`config.mk`:
```
export PLATFORM = ihp-sg13g2
export DESIGN_NAME = wra_rd_arbiter
export DESIGN_NICKNAME = d
export VERILOG_FILES = /design/src/rtl/wra_rd_arbiter.sv
export SDC_FILE = /design/constraint.sdc
export NUM_CORES = 1
export LEC_CHECK = 0
export BUFFER_PORTS_ARGS = -buffer_cell sg13g2_buf_2
export CAP_MARGIN = 20
export CORE_MARGIN = 30
export CORE_UTILIZATION = 36
export DETAILED_ROUTE_END_ITERATION = 16
export PLACE_DENSITY = 0.65
export SYNTH_ARGS = -nofsm -noshare
export SYNTH_HDL_FRONTEND = slang
export SYNTH_SLANG_ARGS = --single-unit
```
`constraint.sdc`:
```
create_clock -name clk -period 1.9 [get_ports clk]
set_clock_uncertainty 0.05 [all_clocks]
set_input_delay 0.38 -clock clk [delete_from_list [all_inputs] [get_ports clk]]
set_output_delay 0.38 -clock clk [all_outputs]
set_load 0.01 [all_outputs]
```
`src/rtl/wra_rd_arbiter.sv`:
```
// Round-robin arbiter with burst lock for the shared WRA feature-memory read port.
// Issues one registered read per cycle and routes returned words back by tag.
module wra_rd_arbiter #(
  parameter int NREQ   = 3,
  parameter int ADDR_W = 10,
  parameter int DATA_W = 512,
  parameter int RD_LAT = 1
) (
  input  logic                   clk,
  input  logic                   rst_n,
  input  logic [NREQ-1:0]        req_vld,
  input  logic [NREQ*ADDR_W-1:0] req_addr,
  input  logic [NREQ-1:0]        req_lock,
  output logic [NREQ-1:0]        req_rdy,
  output logic [NREQ-1:0]        rsp_vld,
  output logic [DATA_W-1:0]      rsp_data,
  output logic                   WRA_Rd_en,
  output logic [ADDR_W-1:0]      WRA_Address,
  input  logic [DATA_W-1:0]      WRA_FeatureData,
  output logic                   busy
);

  localparam int          IDW = $clog2(NREQ);
  localparam int unsigned NR  = NREQ;
  localparam int unsigned LAT = RD_LAT;

  logic [IDW-1:0]    ptr;
  logic [IDW-1:0]    lock_id;
  logic              lock_vld;
  logic              lock_hit;
  logic [IDW-1:0]    gnt_id;
  logic              gnt_vld;
  logic [IDW-1:0]    ptr_inc;
  logic [ADDR_W-1:0] gnt_addr;
  logic [RD_LAT-1:0] tag_v;
  logic [IDW-1:0]    tag_id [RD_LAT];
  logic [NREQ-1:0]   rsp_onehot;

  // Owner keeps the port only while it still asserts both valid and lock.
  assign lock_hit = lock_vld && req_vld[lock_id] && req_lock[lock_id];

  always_comb begin
    logic [IDW:0] idx;
    idx     = '0;
    gnt_vld = 1'b0;
    gnt_id  = '0;
    if (lock_hit) begin
      gnt_vld = 1'b1;
      gnt_id  = lock_id;
    end else begin
      for (int unsigned k = 0; k < NR; k++) begin
        idx = {1'b0, ptr} + (IDW+1)'(k);
        if (idx >= (IDW+1)'(NR)) idx = idx - (IDW+1)'(NR);
        if (!gnt_vld && req_vld[idx[IDW-1:0]]) begin
          gnt_vld = 1'b1;
          gnt_id  = idx[IDW-1:0];
        end
      end
    end
  end

  always_comb begin
    req_rdy = '0;
    if (gnt_vld) req_rdy[gnt_id] = 1'b1;
  end

  always_comb begin
    gnt_addr = '0;
    for (int unsigned k = 0; k < NR; k++) begin
      if (gnt_id == IDW'(k)) gnt_addr = req_addr[k*ADDR_W +: ADDR_W];
    end
  end

  assign ptr_inc = (gnt_id == IDW'(NR - 1)) ? '0 : gnt_id + 1'b1;

  always_ff @(posedge clk or negedge rst_n) begin
    if (!rst_n) begin
      ptr         <= '0;
      lock_vld    <= 1'b0;
      lock_id     <= '0;
      WRA_Rd_en   <= 1'b0;
      WRA_Address <= '0;
    end else begin
      WRA_Rd_en <= gnt_vld;
      if (gnt_vld) begin
        WRA_Address <= gnt_addr;
        if (req_lock[gnt_id]) begin
          lock_vld <= 1'b1;
          lock_id  <= gnt_id;
        end else begin
          lock_vld <= 1'b0;
          ptr      <= ptr_inc;
        end
      end else begin
        lock_vld <= 1'b0;
      end
    end
  end

  // Stage 0 lines up with WRA_Rd_en; the last stage lines up with valid data.
  always_ff @(posedge clk or negedge rst_n) begin
    if (!rst_n) begin
      tag_v <= '0;
      for (int unsigned s = 0; s < LAT; s++) tag_id[s] <= '0;
    end else begin
      tag_v[0]  <= gnt_vld;
      tag_id[0] <= gnt_id;
      for (int unsigned s = 1; s < LAT; s++) begin
        tag_v[s]  <= tag_v[s-1];
        tag_id[s] <= tag_id[s-1];
      end
    end
  end

  always_comb begin
    rsp_onehot = '0;
    if (tag_v[RD_LAT-1]) rsp_onehot[tag_id[RD_LAT-1]] = 1'b1;
  end

  always_ff @(posedge clk or negedge rst_n) begin
    if (!rst_n) begin
      rsp_vld  <= '0;
      rsp_data <= '0;
    end else begin
      rsp_vld <= rsp_onehot;
      if (tag_v[RD_LAT-1]) rsp_data <= WRA_FeatureData;
    end
  end

  assign busy = (|req_vld) | (|tag_v);

endmodule
```
---- Word-level counts from Yosys, hierarchy flattened ----
Index checks and enable logic that the tools add are counted.
operators by class
  $lt $le $gt $ge ......................... 11
  bitwise operators ....................... 2
  mux-type cells .......................... 40
  reductions and logical operators ........ 12
  $add $sub $neg .......................... 6
  eq/ne operators ......................... 2
operator list
  kind                 count
  $mux 10              3
  $mux 2               11
  $lt 2x3->1 const B   6
  $mux 1               16
  $bmux 1 s2           6
  $ge 3x2->1 const B   2
  $logic_and 1x1->1    6
  $mux 3               2
  $sub 2x2->2 const B  3
  $demux 1 s2          2
  $ge 2x1->1 const B   2
  $reduce_and 2->1     2
  $add 2x1->3 const B  1
  $add 2x2->3 const B  1
  $reduce_or 3->1      1
  $add 2x1->2 const B  1
  $eq 2x1->1 const B   1
  $eq 2x2->1 const B   1
  $ge 2x2->1 const B   1
  $logic_not 1->1      2
  $logic_not 2->1      1
  $not 1->1            1
  $or 1x1->1           1
storage, ports and cells
  logic and storage cells ................. 81
  register bits ........................... 533
  output and inout port bits .............. 530

---- Depth between registers and ports, before layout ----
Gate-level depths: netlist of run 1.
  depth in word-level cells ............... 22
  depth in mapped cells ................... 9
  gate-level depth less buffers ........... 7

---- Least setup slack after synthesis of run 1 ----
Ideal clock, no wire load.
  kind .................................... input-to-output
  start point ............................. in req_lock[1]
  end point ............................... out req_rdy[0]
  path slack .............................. 0.240 ns
  stages on the path ...................... 8
  path buffers ............................ 2
  arrival time ............................ 1.230 ns
  path through ............................ nand3b_1 mux2_1 o21ai_1 nand2_2 or2_1 buf_4 buf_16 nor2_1
on the way
  word-level cells in the longest chain between the ends .. 9
ends and longest elaborated chain
  what                                                            RTL line  RTL
  from (decl)                                                     13        input logic [NREQ-1:0] req_lock,
  $bmux 1 s2 (*)                                                  40        assign lock_hit = lock_vld && req_vld[lock_id] && req_lock[lock_id];
  $mux 1 (not written as such) (*)                                40
  $logic_and 1x1->1 (*)                                           40
  $mux 2                                                          47        if (lock_hit) begin
  $lt 2x3->1 (not written as such) or $ge 2x1->1 (tied branches)  64        if (gnt_vld) req_rdy[gnt_id] = 1'b1;
  $logic_and 1x1->1 (not written as such)                         64
  $mux 1 (not written as such)                                    64
  $demux 1 s2                                                     64
  $mux 3 (*)                                                      64
  to (decl)                                                       14        output logic [NREQ-1:0] req_rdy,
Mark *: on every way between the ends. The rest lies on a longest branch, timed or not. The select of a mux whose other input is x is not followed.

---- Worst setup path in the final report of run 1 ----
  start point ............................. reg lock_id[1]
  end point ............................... out req_rdy[0]
on the way
  word-level cells in the longest chain between the ends .. 10
ends and longest elaborated chain
  what                                                            RTL line  RTL
  from (decl)                                                     28        logic [IDW-1:0] lock_id;
  from (signal assigned)                                          89        lock_id <= gnt_id;
  $bmux 1 s2                                                      40
  $mux 1 (not written as such)                                    40
  $logic_and 1x1->1 (2 in series)                                 40
  $mux 2                                                          47
  $lt 2x3->1 (not written as such) or $ge 2x1->1 (tied branches)  64
  $logic_and 1x1->1 (not written as such)                         64
  $mux 1 (not written as such)                                    64
  $demux 1 s2                                                     64
  $mux 3 (*)                                                      64
Marked as above.

==> out/results.txt, run 1 <==
outcome: complete, but fails checks
failing checks: fanout limit
DRC viols: 0
global route total overflow: 0
max_slew headroom: 88.01%
cts bufs inserted: 84
CTS Sinks: 533
critical path fanouts, max: 4
# IOs: 1080
Slew Limit Fails: 0
max_cap viols: 0
drt first pass iters: 4
Seq/Total Area, Yosys: 70.86%
worst min path class: in -> reg
Area growth syn-to-layout: 42.11%
Final Hold Viols: 0
Fmax: 555.5 MHz
Ys Warns: 1
worst-margin pin slew: 0.3007 ns
Tmin final: 1.800 ns
Final setup viols: 0
static leakage: 3542 nW
reg2reg end: ptr[0]
Crit-path slowest cell: dfrbpq_1
Worst path depth: 7
clock root cell: buf_16
DR vias: 15490
PwrDens: 576.1 nW/um2
first-pass GRT wire length: 173300 um
crit-path cells: nand3b_1 -> mux2_1 -> o21ai_1 -> nand2_2 -> or2_1 -> nor2_1 -> buf_2
FF-to-FF Start: lock_id[1]
Setup crit end kind: primary output
#FFs+latches synth: 533
Post-DP HPWL: 116600 um
Worst EP required: 1.47 ns
Critical Path Max Stage Delay: 0.20 ns
peak supply drop: 7.829 mV
dpl ws: 0.1057 ns
drt total wl: 134700 um
share of layout cells above drive strength 1: 48.70%
gpl congestion: 0.6883
WP buf/inv: 1
WL/cell: 53.22 um
FF-to-FF path depth: 9
drt via density: 6.119
max-fanout violation count: 1
DIE AREA: 144400 um2
Sum Neg Setup Slack: 0 ns
GRT Overall Usage: 11.62%
crit path kind: reg -> out
Netlist cell types: 26
die width: 379.9 um
Starting DRT DRC Count: 948
crit path from: lock_id[1]
PortBufs: 1079
final layout net count: 3068
initial antenna violation count: 3
TritonCTS clock tree: built
Taps Inserted: 0
Finished Layout Cells: 2531
vias in the first global route: 16640
placed cells: 2427
Reg2Reg Setup Slack: 0.34 ns
Initial Util: 36.30%
Synth Net Count: 1752
die height: 379.9 um
setup slack after layout: 0.09978 ns
clock network latency to the later pin of the worst-skew pair: 0.33 ns
CP Launch Type: flop
cell family with most CP delay: simple AND/OR/NAND/NOR gates
core area: 101500 um2
Hold Startpoint: WRA_FeatureData[475]
Setup crit end: req_rdy[0]
crit path DAT: 1.37 ns
pin count of the biggest net entering global routing: 17
clk slew on worst S/H paths: 0.02 ns
Rows: 84
CTS Buffer Depth: 3
Avg Inst Size Synth: 30.66 um2
Mapped Area: 36850 um2
# H-tree levels: 4
Routed Antenna Nets: 0
period utilisation layout: 94.75%
synthesized netlist cell count: 1202
sequential cells by signal, indices dropped and copies added, names as in the netlist:
| name | count |
|---|---|
| rsp_data | 512 |
| tag_id | 2 |
| lock_vld | 1 |
| WRA_Address | 10 |
| rsp_vld | 3 |
| ptr | 2 |
| lock_id | 2 |
| tag_v | 1 |
worst min-delay path by stage:
stage / to / slack [ns] / depth (start not counted)
2_1_floorplan: rsp_vld[0] / 0.18 / 1
3_3_place_gp: rsp_vld[0] / 0.22 / 1
3_5_place_dp: rsp_vld[0] / 0.22 / 1
4_1_cts: rsp_data[437] / 0.10 / 2
5_1_grt: rsp_data[475] / 0.02 / 2
6_report: rsp_data[475] / 0.17 / 2
cell usage after synthesis:
master,number,area [um2]
nand2_2,1,10.89
o21ai_1,15,136.1
nor2_1,4,29.03
nor3_1,5,45.36
buf_2,1,9.072
a21oi_1,3,27.22
buf_16,1,45.36
a21o_1,1,12.70
dfrbpq_1,533,26110
and4_1,1,14.52
nand2b_1,1,9.072
nand3b_1,1,12.70
and3_1,2,25.40
nand2_1,3,21.77
a22oi_1,11,119.3
and2_1,2,18.14
buf_1,59,428.2
nor2b_1,1,9.072
or2_1,3,27.22
nor3_2,2,32.66
buf_4,2,29.03
nand3_1,1,9.072
a221oi_1,2,29.03
nor2_2,1,10.89
inv_1,22,119.8
mux2_1,524,9507
cells by family (layout without fill, tap and decap cells):
group / after synthesis / after routing / synth area share, %
other cells: 0 / 1 / 0
flops: 533 / 533 / 70.86
compound gates: 32 / 32 / 0.8802
simple gates: 28 / 28 / 0.7484
mux: 524 / 524 / 25.80
buf+inv: 85 / 1413 / 1.713
report_power, final:
group          total, mW  internal, mW  switching, mW
Sequential          16.3          15.9          0.358
Combinational       2.85          1.45           1.40
Clock               11.0          7.44           3.57
Total               30.2          24.8           5.33
layer usage:
layer	vias up	wire (um)	GRT usage (%)
Metal4	22	2471	0.4095
Metal5	-	683	0.1845
Metal1	7365	-	-
Metal2	7836	73730	29.07
Metal3	263	57820	17.94
what timing repair did:
item	4_1_cts	5_1_grt
pin swaps	1	2
setup buffers	1	4
setup endpoints to repair	2	2
gates resized for setup	1	0
hold buffers	0	0
final cells by class:
type,instances,area [um2]
inverter,22,119.8
clock buffer,98,4424
timing repair buffer,1293,11600
sequential,533,26110
antenna,1,5.443
multi-input combinational,584,10110
fill,5363,49140
placed cells by master (no fill, tap or decap), drive strengths merged:
cell type / netlist / final
a21oi: 3 / 3
inv: 22 / 22
nand3: 1 / 1
nor2: 5 / 5
and3: 2 / 2
nand3b: 1 / 1
dfrbpq: 533 / 533
nor2b: 1 / 1
nand2b: 1 / 1
a21o: 1 / 1
or2: 3 / 3
a221oi: 2 / 2
o21ai: 15 / 15
a22oi: 11 / 11
and4: 1 / 1
nor3: 7 / 7
antennanp: 0 / 1
nand2: 4 / 4
and2: 2 / 2
buf: 63 / 1391
mux2: 524 / 524
per-stage QoR:
stage	area (um2)	hold WS, ns	power [mW]	utilization (%)
6_report	52370	0.1696	30.17	51.59
5_1_grt	52370	0.02199	30.89	51.59
3_5_place_dp	47900	0.2202	19.22	47.19
2_1_floorplan	36850	0.1849	17.43	-
4_1_cts	52330	0.1021	30.22	51.56
3_3_place_gp	47890	0.2209	19.18	47.18
Power figures use the tool's default switching activity.
==> run 2, diff against run 1 <==
CTS_BUF_LIST = sg13g2_buf_16   (was default)
==> run 2 against run 1 <==
Compared with the run above: the run still ends with fanout limit unresolved; fmax about the same; first-iteration DRC count unchanged; critical path type unchanged; global-route usage unchanged.
==> out/results.txt, run 2 (synthesis results as in run 1) <==
outcome: complete, but fails checks
failing checks: fanout limit
Seq pwr share: 54.1%
final layout net count: 3068
FF-to-FF Start: lock_id[1]
Routed Antenna Nets: 0
Taps Inserted: 0
max_slew headroom: 88.01%
Top reg by flops: rsp_data
crit path DAT: 1.37 ns
drt via density: 6.118
Slew Limit Fails: 0
Hold Path Stages: 2
worst-margin pin slew: 0.3007 ns
TritonCTS clock tree: built
Finished Layout Cells: 2531
Area growth syn-to-layout: 42.08%
peak supply drop: 7.829 mV
hold slack: 0.1696 ns
PortBufs: 1079
GRT Overall Usage: 11.62%
clock network latency to the later pin of the worst-skew pair: 0.33 ns
dpl ws: 0.1057 ns
setup slack after layout: 0.09977 ns
first-pass GRT wire length: 173300 um
core area: 101500 um2
# IOs: 1080
critical path fanouts, max: 4
P_int: 24.81 mW
Final setup viols: 0
clk slew on worst S/H paths: 0.02 ns
drt first pass iters: 4
vias in the first global route: 16640
CP Launch Type: flop
Crit-path slowest cell: dfrbpq_1
most common cell after layout, fill and taps aside: buf_2
Reg2Reg Setup Slack: 0.34 ns
DR vias: 15490
crit-path cells: nand3b_1 -> mux2_1 -> o21ai_1 -> nand2_2 -> or2_1 -> nor2_1 -> buf_2
max_cap viols: 0
static leakage: 3542 nW
Final Hold Viols: 0
gpl congestion: 0.6883
fillers: 5364
crit path kind: reg -> out
Post-DP HPWL: 116600 um
Initial Util: 36.30%
Tmin final: 1.800 ns
Rows: 84
# H-tree levels: 4
FF+latch area: 26110 um2
Multi-input gate area: 10110 um2
die width: 379.9 um
PwrDens: 575.6 nW/um2
WL/cell: 53.22 um
initial antenna violation count: 3
Setup crit end kind: primary output
Largest register FFs: 512
cts bufs inserted: 84
CTS Sinks: 533
CTS Buffer Depth: 3
Worst EP required: 1.47 ns
DRC viols: 0
combinational share of power: 9.5%
commonest non-fill, non-tap cells in the layout: 1115 x buf_2, 532 x dfrbpq_1, 524 x mux2_1, 164 x buf_1, 97 x buf_16
share of layout cells above drive strength 1: 48.70%
period utilisation layout: 94.75%
FF-to-FF path depth: 9
Sw Pwr: 5.328 mW
drt total wl: 134700 um
worst min path class: in -> reg
Starting DRT DRC Count: 948
global route total overflow: 0
top flop regs: rsp_data (512), WRA_Address (10), rsp_vld (3)
Hold EP: rsp_data[475]
clock share of power: 36.4%
die height: 379.9 um
Fmax: 555.5 MHz
Hold Startpoint: WRA_FeatureData[475]
Post-CTS Hold Buffers: 0
pin count of the biggest net entering global routing: 17
switching part of the total: 17.68%
reg2reg end: ptr[0]
clock root cell: buf_16
Critical Path Max Stage Delay: 0.20 ns
max-fanout violation count: 1
DIE AREA: 144400 um2
placed cells: 2427
run 2: final cells by class:
type | instances | area share, %
Inverter | 22 | 0.2287
Sequential cell | 533 | 49.88
Clock buffer | 97 | 8.404
Clock inverter | 1 | 0.02079
Multi-Input combinational cell | 584 | 19.31
Antenna cell | 1 | 0.01040
Timing Repair Buffer | 1293 | 22.15
run 2: what timing repair did:
action                                  in CTS  in global routing
resized for setup                            1                  0
pin swaps                                    1                  2
setup buffers                                1                  4
cloned                                       0                  0
endpoints found under the setup margin       2                  2
endpoints found under the hold margin        0                  0
run 2: worst max-delay path, delay by kind of cell (launching register included):
family | cells | cell delay, ns
flops | 1 | 0.20
mux | 1 | 0.15
simple gates | 4 | 0.42
compound gates | 1 | 0.16
buf+inv | 1 | 0.10
run 2: through the flow:
stage / cell area, um2 / util (%) / total power [mW] / setup TNS, ns
after floorplan: 36850 / - / 17.43 / 0
after global placement: 47890 / 47.18 / 19.18 / 0
after detailed placement: 47900 / 47.19 / 19.22 / 0
after CTS: 52320 / 51.55 / 30.18 / 0
after global routing: 52360 / 51.58 / 30.86 / -0.005360
final: 52360 / 51.58 / 30.14 / 0
run 2: power by group through the flow:
| stage | sequential [mW] | clock [mW] | combinational (mW) |
|---|---|---|---|
| floorplan | 16.5 | 0 | 0.951 |
| global placement | 16.4 | 0 | 2.80 |
| detailed placement | 16.4 | 0 | 2.83 |
| CTS | 16.3 | 11.0 | 2.84 |
| global route | 16.4 | 11.5 | 3.03 |
| finish | 16.3 | 11.0 | 2.85 |
run 2: metal layers:
metal	vias up	GRT usage [%]	wire length [um]
Metal5	-	0.1845	683
Metal2	7835	29.07	73730
Metal1	7365	-	-
Metal3	263	17.94	57820
Metal4	22	0.4095	2471
run 2: worst max path at each step:
stage	start	to	slack [ns]	depth (start not counted)
final	lock_id[1]	req_rdy[0]	0.1	7
after floorplan	req_lock[1]	req_rdy[0]	0.24	8
after detailed placement	req_vld[1]	WRA_Address[7]	0.11	10
after global routing	lock_id[1]	req_rdy[0]	-0.005	7
after CTS	lock_id[1]	req_rdy[0]	0.03	7
after global placement	req_vld[1]	req_rdy[0]	0.15	8
==> run 3, diff against run 2 <==
GPL_TIMING_DRIVEN = 0   (was default)
==> run 3 against run 2 <==
Compared with the run above: the flow finishes with violations (fanout limit, setup timing); utilization is 0.062 points higher; non-clock buffer count rose by 23; via count grew 0.47%; cell area grew 0.12%; combinational power is 7% higher; die area unchanged; highest routed layer unchanged; worst hold slack better by 0.014 ns.
==> out/results.txt, run 3 (synthesis results as in run 1) <==
outcome: complete, but fails checks
failing checks: fanout limit, setup timing
max_cap viols: 0
Final setup viols: 1
Fmax: 521.7 MHz
Sum Neg Setup Slack: -0.01693 ns
DIE AREA: 144400 um2
static leakage: 3532 nW
DRC viols: 0
die width: 379.9 um
Worst EP required: 1.47 ns
Routed Antenna Nets: 0
Multi-input gate area: 10120 um2
period utilisation layout: 100.9%
drt total wl: 139500 um
WL/cell: 54.63 um
global route total overflow: 0
Largest register FFs: 512
gpl congestion: 0.6768
# IOs: 1080
cts bufs inserted: 84
CP Launch Type: flop
pin count of the biggest net entering global routing: 17
vias in the first global route: 16670
CTS Buffer Depth: 3
# H-tree levels: 4
Rows: 84
drt first pass iters: 5
PwrDens: 578.1 nW/um2
initial antenna violation count: 3
Tmin final: 1.917 ns
clock root cell: buf_16
Top reg by flops: rsp_data
critical path fanouts, max: 3
top flop regs: rsp_data (512), WRA_Address (10), rsp_vld (3)
max-fanout violation count: 1
final layout net count: 3091
Final Hold Viols: 0
die height: 379.9 um
commonest non-fill, non-tap cells in the layout: 1079 x buf_2, 532 x dfrbpq_1, 524 x mux2_1, 228 x buf_1, 98 x buf_16
DR vias: 15560
total power: 30.31 mW
CTS Sinks: 533
FF+latch area: 26110 um2
most common cell after layout, fill and taps aside: buf_2
clk slew on worst S/H paths: 0.02 ns
Starting DRT DRC Count: 869
Initial Util: 36.30%
peak supply drop: 12.47 mV
worst min path class: in -> reg
max_slew headroom: 85.89%
Area growth syn-to-layout: 42.25%
worst-margin pin slew: 0.3539 ns
crit path DAT: 1.49 ns
drt via density: 6.092
dpl ws: -0.4622 ns
Reg2Reg Setup Slack: 0.21 ns
setup slack after layout: -0.01693 ns
PortBufs: 1079
clock network latency to the later pin of the worst-skew pair: 0.33 ns
core area: 101500 um2
share of layout cells above drive strength 1: 46.77%
RSZ-0062 raised after global routing: yes
TritonCTS clock tree: built
GRT Overall Usage: 12.02%
crit path kind: reg -> out
Post-DP HPWL: 121000 um
Slew Limit Fails: 0
Taps Inserted: 0
Setup crit end kind: primary output
first-pass GRT wire length: 178100 um
fillers: 5408
[run 3: cell count changes in the layout (fill, tap and decap cells not counted), sizes merged]
cell  delta
buf     +23
[run 3: worst paths after layout]
check | startpoint | endpoint | depth (start not counted)
setup / recovery | lock_id[1] | req_rdy[0] | 8
hold / removal | WRA_FeatureData[131] | rsp_data[131] | 2
setup reg to reg | tag_v | rsp_data[63] | 7
hold reg to reg | tag_id[1] | rsp_vld[0] | 1
max in group asynchronous | rst_n | rsp_data[410] | 7
min in group asynchronous | rst_n | rsp_data[76] | 3
[run 3: what timing repair did]
item                       in CTS  in global routing
hold buffers                    0                  0
resized for setup              20                  6
setup buffers                  11                  8
pin swaps                       4                  4
setup endpoints to repair     325                 26
[run 3: layout make-up]
cell class / count / share of cell area [%]
Clock inverter: 1 / 0.02077
Buffer: 59 / 0.8480
Multi-Input combinational cell: 584 / 19.31
Inverter: 22 / 0.2284
Timing Repair Buffer: 1257 / 21.38
Antenna cell: 1 / 0.01038
Sequential cell: 533 / 49.81
Clock buffer: 97 / 8.394
[run 3: stage by stage]
step           cells  hold WS, ns  instance area (um2)  utilization (%)
6_report        2554       0.1839                52420            51.64
5_1_grt         2554      0.09155                52420            51.64
4_1_cts         2547      0.06995                52330            51.56
3_5_place_dp    2442       0.1992                47810            47.10
3_3_place_gp    2281       0.1928                46640            45.95
2_1_floorplan   1202       0.1849                36850                -
[run 3: metal layers]
layer,vias to the layer above,GRT usage (%),wire (um)
Metal5,-,0.3075,1320
Metal2,7845,30.02,75680
Metal4,26,0.3305,3107
Metal1,7397,-,-
Metal3,290,18.55,59430
[run 3: worst max-delay path: stages (launching register included)]
cell and delay, ns:
dfrbpq_2 0.18, nand3b_1 0.13, mux2_1 0.15, o21ai_1 0.18, nand2_2 0.12, or2_2 0.17
buf_8 0.08, nor2_2 0.06, buf_8 0.09
[run 3: power breakdown]
group	total (mW)	internal (mW)	switching, mW
combinational	3.04	1.55	1.49
sequential	16.3	15.9	0.333
clock	11.0	7.41	3.57
total	30.3	24.9	5.40
